==> config.mk <==
export PLATFORM = ihp-sg13g2
export DESIGN_NAME = gray_counter
export DESIGN_NICKNAME = d
export VERILOG_FILES = /design/src/rtl/gray_counter_pkg.sv /design/src/rtl/gray_counter_binary_to_gray.sv /design/src/rtl/gray_counter.sv
export SDC_FILE = /design/constraint.sdc
export NUM_CORES = 1
export LEC_CHECK = 0
export BUFFER_PORTS_ARGS = -buffer_cell sg13g2_buf_2
export CAP_MARGIN = 40
export CORE_AREA = 24 24 87 90
export DETAILED_ROUTE_END_ITERATION = 7
export DIE_AREA = 0 0 111 114
export HOLD_SLACK_MARGIN = 0.08
export PLACE_DENSITY = 0.42
export SYNTH_ARGS = -nofsm -noshare
export SYNTH_HDL_FRONTEND = slang
export SYNTH_HIERARCHICAL = 1
export SYNTH_SLANG_ARGS = --single-unit
export TNS_END_PERCENT = 10
==> constraint.sdc <==
create_clock -name clk -period 2.4 [get_ports clk]
set_input_delay 0.72 -clock clk [delete_from_list [all_inputs] [get_ports clk]]
set_output_delay 0.72 -clock clk [all_outputs]
set_load 0.05 [all_outputs]
==> src/rtl/gray_counter_pkg.sv <==
// Shared width constants and the binary-to-Gray encoding for counters and FIFO pointers.
// No latency (package only); no flow control.
package gray_counter_pkg;

    localparam int GRAY_COUNTER_N_DEFAULT = 4;
    localparam int GRAY_COUNTER_N_MIN     = 2;
    localparam int GRAY_W_MAX             = 32;

    // Callers zero-extend into the wide argument and truncate the result to their own width.
    function automatic logic [GRAY_W_MAX-1:0] bin_to_gray(input logic [GRAY_W_MAX-1:0] b);
        return b ^ (b >> 1);
    endfunction

endpackage

==> src/rtl/gray_counter_binary_to_gray.sv <==
// Combinational N-bit binary-to-Gray encoder.
// Zero latency; no flow control.
module binary_to_gray
    import gray_counter_pkg::*;
#(
    parameter int N = GRAY_COUNTER_N_DEFAULT
) (
    input  logic [N-1:0] bin,
    output logic [N-1:0] gray
);

    assign gray = N'(bin_to_gray(GRAY_W_MAX'(bin)));

endmodule

==> src/rtl/gray_counter.sv <==
// N-bit binary counter with registered Gray output and rollover pulse; `GRAY_COUNTER_DOWN_EN adds dn.
// One-cycle latency from inputs to bin/gray/wrap; no backpressure, en simply stalls the count.
module gray_counter
    import gray_counter_pkg::*;
#(
    parameter int N = GRAY_COUNTER_N_DEFAULT  // must be >= GRAY_COUNTER_N_MIN
) (
    input  logic         clk,
    input  logic         rst,
    input  logic         en,
    input  logic         clr,
    input  logic         load,
    input  logic [N-1:0] load_bin,
`ifdef GRAY_COUNTER_DOWN_EN
    input  logic         dn,
`endif
    output logic [N-1:0] bin,
    output logic [N-1:0] gray,
    output logic         wrap
);

    logic [N-1:0] bin_nxt;
    logic [N-1:0] gray_nxt;
    logic         wrap_nxt;

    // Priority: clear, then load, then count; only a count step can raise wrap.
    always_comb begin
        bin_nxt  = bin;
        wrap_nxt = 1'b0;
        if (clr) begin
            bin_nxt = '0;
        end else if (load) begin
            bin_nxt = load_bin;
        end else if (en) begin
`ifdef GRAY_COUNTER_DOWN_EN
            if (dn) begin
                bin_nxt  = bin - 1'b1;
                wrap_nxt = (bin == '0);
            end else begin
                bin_nxt  = bin + 1'b1;
                wrap_nxt = &bin;
            end
`else
            bin_nxt  = bin + 1'b1;
            wrap_nxt = &bin;
`endif
        end
    end

    // Encode the next value so gray is a flop output, glitch-free for other clock domains.
    binary_to_gray #(.N(N)) u_b2g (
        .bin  (bin_nxt),
        .gray (gray_nxt)
    );

    always_ff @(posedge clk or posedge rst) begin
        if (rst) begin
            bin  <= '0;
            gray <= '0;
            wrap <= 1'b0;
        end else begin
            bin  <= bin_nxt;
            gray <= gray_nxt;
            wrap <= wrap_nxt;
        end
    end

endmodule

## Word level (Yosys, flattened, before mapping)

Cells that the tools add are included.

- Add/sub/neg operators: 1
- Mux-type cells: 6
- Bitwise gates (word level): 1
- Reduce and logical (&&, ||, !) cells: 1

Operators with widths:

| operator | number |
|---|---|
| 2-to-1 mux 4 bit | 3 |
| adder 4 x 1 -> 4 bit, second input constant | 1 |
| AND reduction 4 bit | 1 |
| XOR 4 x 3 -> 4 bit | 1 |
| 2-to-1 mux 1 bit | 3 |

- Bits in registers: 9
- Input port bits: 9
- Output and inout bits: 9
- Logic and storage cells: 12

## Logic depth before layout (Yosys ltp)

- Word-level depth: 5
- Mapped depth: 4
- Mapped depth without buffers: 4

## By module

The synthesis kept the hierarchy.

By module, submodules not included:

| module | instances | cells an instance | area an instance (sq um) |
|---|---|---|---|
| gray_counter | 1 | 30 | 636.9 |
| binary_to_gray | 1 | 4 | 50.8 |

## Worst setup path before layout

Ideal clock, no wire load.

- Path kind: input to register
- Start: input port en
- End: register gray[2]
- Library setup time: 125 ps
- Data arrival time: 1173 ps
- Slack: 1102 ps
- Stages: 4
- Cells stage by stage: nand4_1 > xnor2_1 > a21oi_1 > xor2_1

- Word-level cells in the longest chain between the ends: 4

RTL lines:

| what | RTL line | RTL |
|---|---|---|
| from (decl) | gray_counter.sv:10 | `input logic en,` |
| 2-to-1 mux 4 bit | gray_counter.sv:34 | `end else if (en) begin` |
| 2-to-1 mux 4 bit | gray_counter.sv:32 | `end else if (load) begin` |
| 2-to-1 mux 4 bit | gray_counter.sv:30 | `if (clr) begin` |
| net bin_nxt[3] | gray_counter.sv:22 | `logic [N-1:0] bin_nxt;` |
| XOR 4 x 3 -> 4 bit | gray_counter_pkg.sv:11 | `return b ^ (b >> 1);` |
| net gray_nxt[2] | gray_counter.sv:23 | `logic [N-1:0] gray_nxt;` |
| to (signal assigned) | gray_counter.sv:63 | `gray <= gray_nxt;` |
| to (decl) | gray_counter.sv:18 | `output logic [N-1:0] gray,` |

The timed path passes the listed nets, and every way through them passes these cells.

## Worst setup path in the final report

Ends and elaborated chain as after synthesis.

==> impl_metrics.yaml <==
critical_path:
  worst-setup-path-type: "primary input to flop"
  arrival_ns: 1.35
  ff2ff_path_depth: 4
  required_ns: 2.43
  worst_setup_path_start_kind: "primary input"
  r2r_slack_ns: 1.44
  reg2reg_to: "gray[2]$_DFF_PP0_"
  cp_max_fo: 4
  timing.rr.start: "bin[0]$_DFF_PP0_"
  cp-end-kind: "flop"
routing:
  ant_nets: 0
  routed.top_layer: "Metal4"
  dr.first_iter.drc_count: 16
  wl_metal4_um: 4
  post_drt_via_cell_ratio: 5.29
  drt_first_pass_iters: 4
  metal2_length_um: 799
  vias: 291
  routed_wl_mm: 1.44
  drc: 0
  dr_wl_metal3_um: 636
  wire_per_inst_um: 26.2
logic_synthesis:
  syn_area_um2: 688
  synth_top_area_share_pct: 64.1
  netlist_instances: 34
  post_synth_num_cell_types: 11
  synth_seq_cells: 9
  yosysSeqAreaShare_pct: 64.1
  synth_area_leaders: "dfrbpq_1 64%, xor2_1 13%, a21oi_1 5.3%"
  syn-num-nets: 43
  ys_warn_count: 4
  synth_top_cell_by_area: "dfrbpq_1"
  avgSynthCellArea_um2: 20.2
finish:
  final_cell_mix: "20 x buf_2, 9 x dfrbpq_1, 6 x xor2_1, 5 x inv_1, 4 x a21oi_1"
  area_delta_synth_final_pct: 27.2
  drive_gt1_share_pct: 36.4
  antennaDiodeCount: 0
  finalNetCount: 65
  final_common_cell: "buf_2"
  final_area_um2: 875
  fin_cells: 55
  fill_cells: 281
timing:
  drv_fanout: 0
  fin_crit_sh_pct: 54.9
  hold_viol_final: 0
  finalClockSkew_ns: 0.00817
  maxSlewHeadroom_pct: 91.3
  tightest_slew_ns: 0.218
  holdWs_ns: 0.321
  finalSetupTns_ns: 0
  setup_viol: 0
  slew_viol_final: 0
  fmax_mhz: 759
  fin_crit_ns: 1.32
  rsz0062_at_grt: "no"
clock_tree:
  clkLatencyLatePin_ns: 0.16
  cts_hold_buf: 0
  post_cts_resized: 0
  postCtsSetupBuffers: 0
  cts.path.max_buffers: 2
  h-tree-depth: 1
  numCtsBuffers: 3
  cts.sinks: 9
  cts.clk_slew.worst_paths_ns: 0.06
  clk_root_buffer_cell: "buf_2"
  cts_tree: "built"
grt:
  grt_use_total_pct: 1.71
  overflow: 0
  grt_pass1_vias: 309
  grt_antenna_before_repair: 0
  grt_start_max_net_pins: 9
  grt_pass1_wl_mm: 2.11
power:
  leakage_nw: 184
  power.density_mw_per_mm2: 381
  vdd_drop_max_mv: 0.627
place:
  dp_cells: 51
  portBuffers: 17
  placed_area_um2: 842
  place_hpwl_mm: 1.19
  gp_congestion: 0.503
floorplan:
  die_area_mm2: 0.0127
  rows: 16
  die_w_um: 111
  io_pins: 18
  die_h_um: 114
  floorplan.initialDensity_pct: 18.1
  core_area_mm2: 0.00380
  tap_cells: 0
worst_hold_path:
  hold_end: "wrap$_DFF_PP0_"
  holdPathStages: 2
  hp-start: "bin[3]$_DFF_PP0_"
  hp-class: "flop to flop"
job:
  maxCapViolCount: 0
status:
  status: "finished, final reports clean"
[worst max path at each step]
stage / from / endpoint / slack (ns) / depth (start not counted)
floorplan: en / gray[2]$_DFF_PP0_ / 1.10 / 4
global placement: en / gray[2]$_DFF_PP0_ / 0.93 / 5
detailed placement: en / gray[2]$_DFF_PP0_ / 0.91 / 5
CTS: en / gray[2]$_DFF_PP0_ / 1.06 / 5
global route: en / gray[2]$_DFF_PP0_ / 1.0 / 5
finish: en / gray[2]$_DFF_PP0_ / 1.08 / 5
[flip-flops by register name, summed over array words and instances, names as in the netlist]
signal  count
wrap        1
gray        4
bin         4
[routing by layer]
layer | track usage (%) | vias to the layer above
Metal1 | - | 159
Metal2 | 4.40 | 130
Metal3 | 2.67 | 2
Metal4 | 0 | 0
Metal5 | 0 | -
[cell usage after synthesis]
library cell  count
xor2_1            6
a21oi_1           4
nor4_1            1
buf_1             1
xnor2_1           1
dfrbpq_1          9
inv_1             4
o21ai_1           3
nand4_1           1
nand2_1           3
nand3_1           1
[metrics by stage]
stage	setup WS, ns	power, mW	utilization, %
finish	1.08	0.333	23.0
global route	0.998	0.346	23.0
CTS	1.06	0.336	23.0
detailed placement	0.906	0.278	22.1
global placement	0.926	0.278	22.1
floorplan	1.10	0.258	-
[critical path, stage by stage]
cell     delay (ns)
buf_2          0.07
nand4_1        0.15
xnor2_1        0.14
a21oi_1        0.14
xor2_1         0.12
[cell type report]
type | instances | area [µm²] | area share [%]
Multi-Input combinational cell | 20 | 218 | 24.9
Clock inverter | 1 | 5.44 | 0.622
Inverter | 4 | 21.8 | 2.49
Timing Repair Buffer | 18 | 161 | 18.5
Clock buffer | 3 | 27.2 | 3.11
Sequential cell | 9 | 441 | 50.4
[kinds of logic (layout without fill, tap and decap cells)]
logic type | after synthesis | in the layout | share of synthesized area, %
AND/OR/NAND/NOR | 6 | 6 | 7.65
buffers and inverters | 5 | 26 | 4.22
flip-flops | 9 | 9 | 64.1
XOR/XNOR | 7 | 7 | 14.8
AO/OA/AOI/OAI | 7 | 7 | 9.23
[where the power goes]
| group | total (mW) | internal [mW] | switching [mW] |
|---|---|---|---|
| clock network | 0.0591 | 0.0261 | 0.0329 |
| registers | 0.221 | 0.217 | 0.00390 |
| logic | 0.0531 | 0.0167 | 0.0364 |
Note: power is estimated with default switching activity, not from simulation.
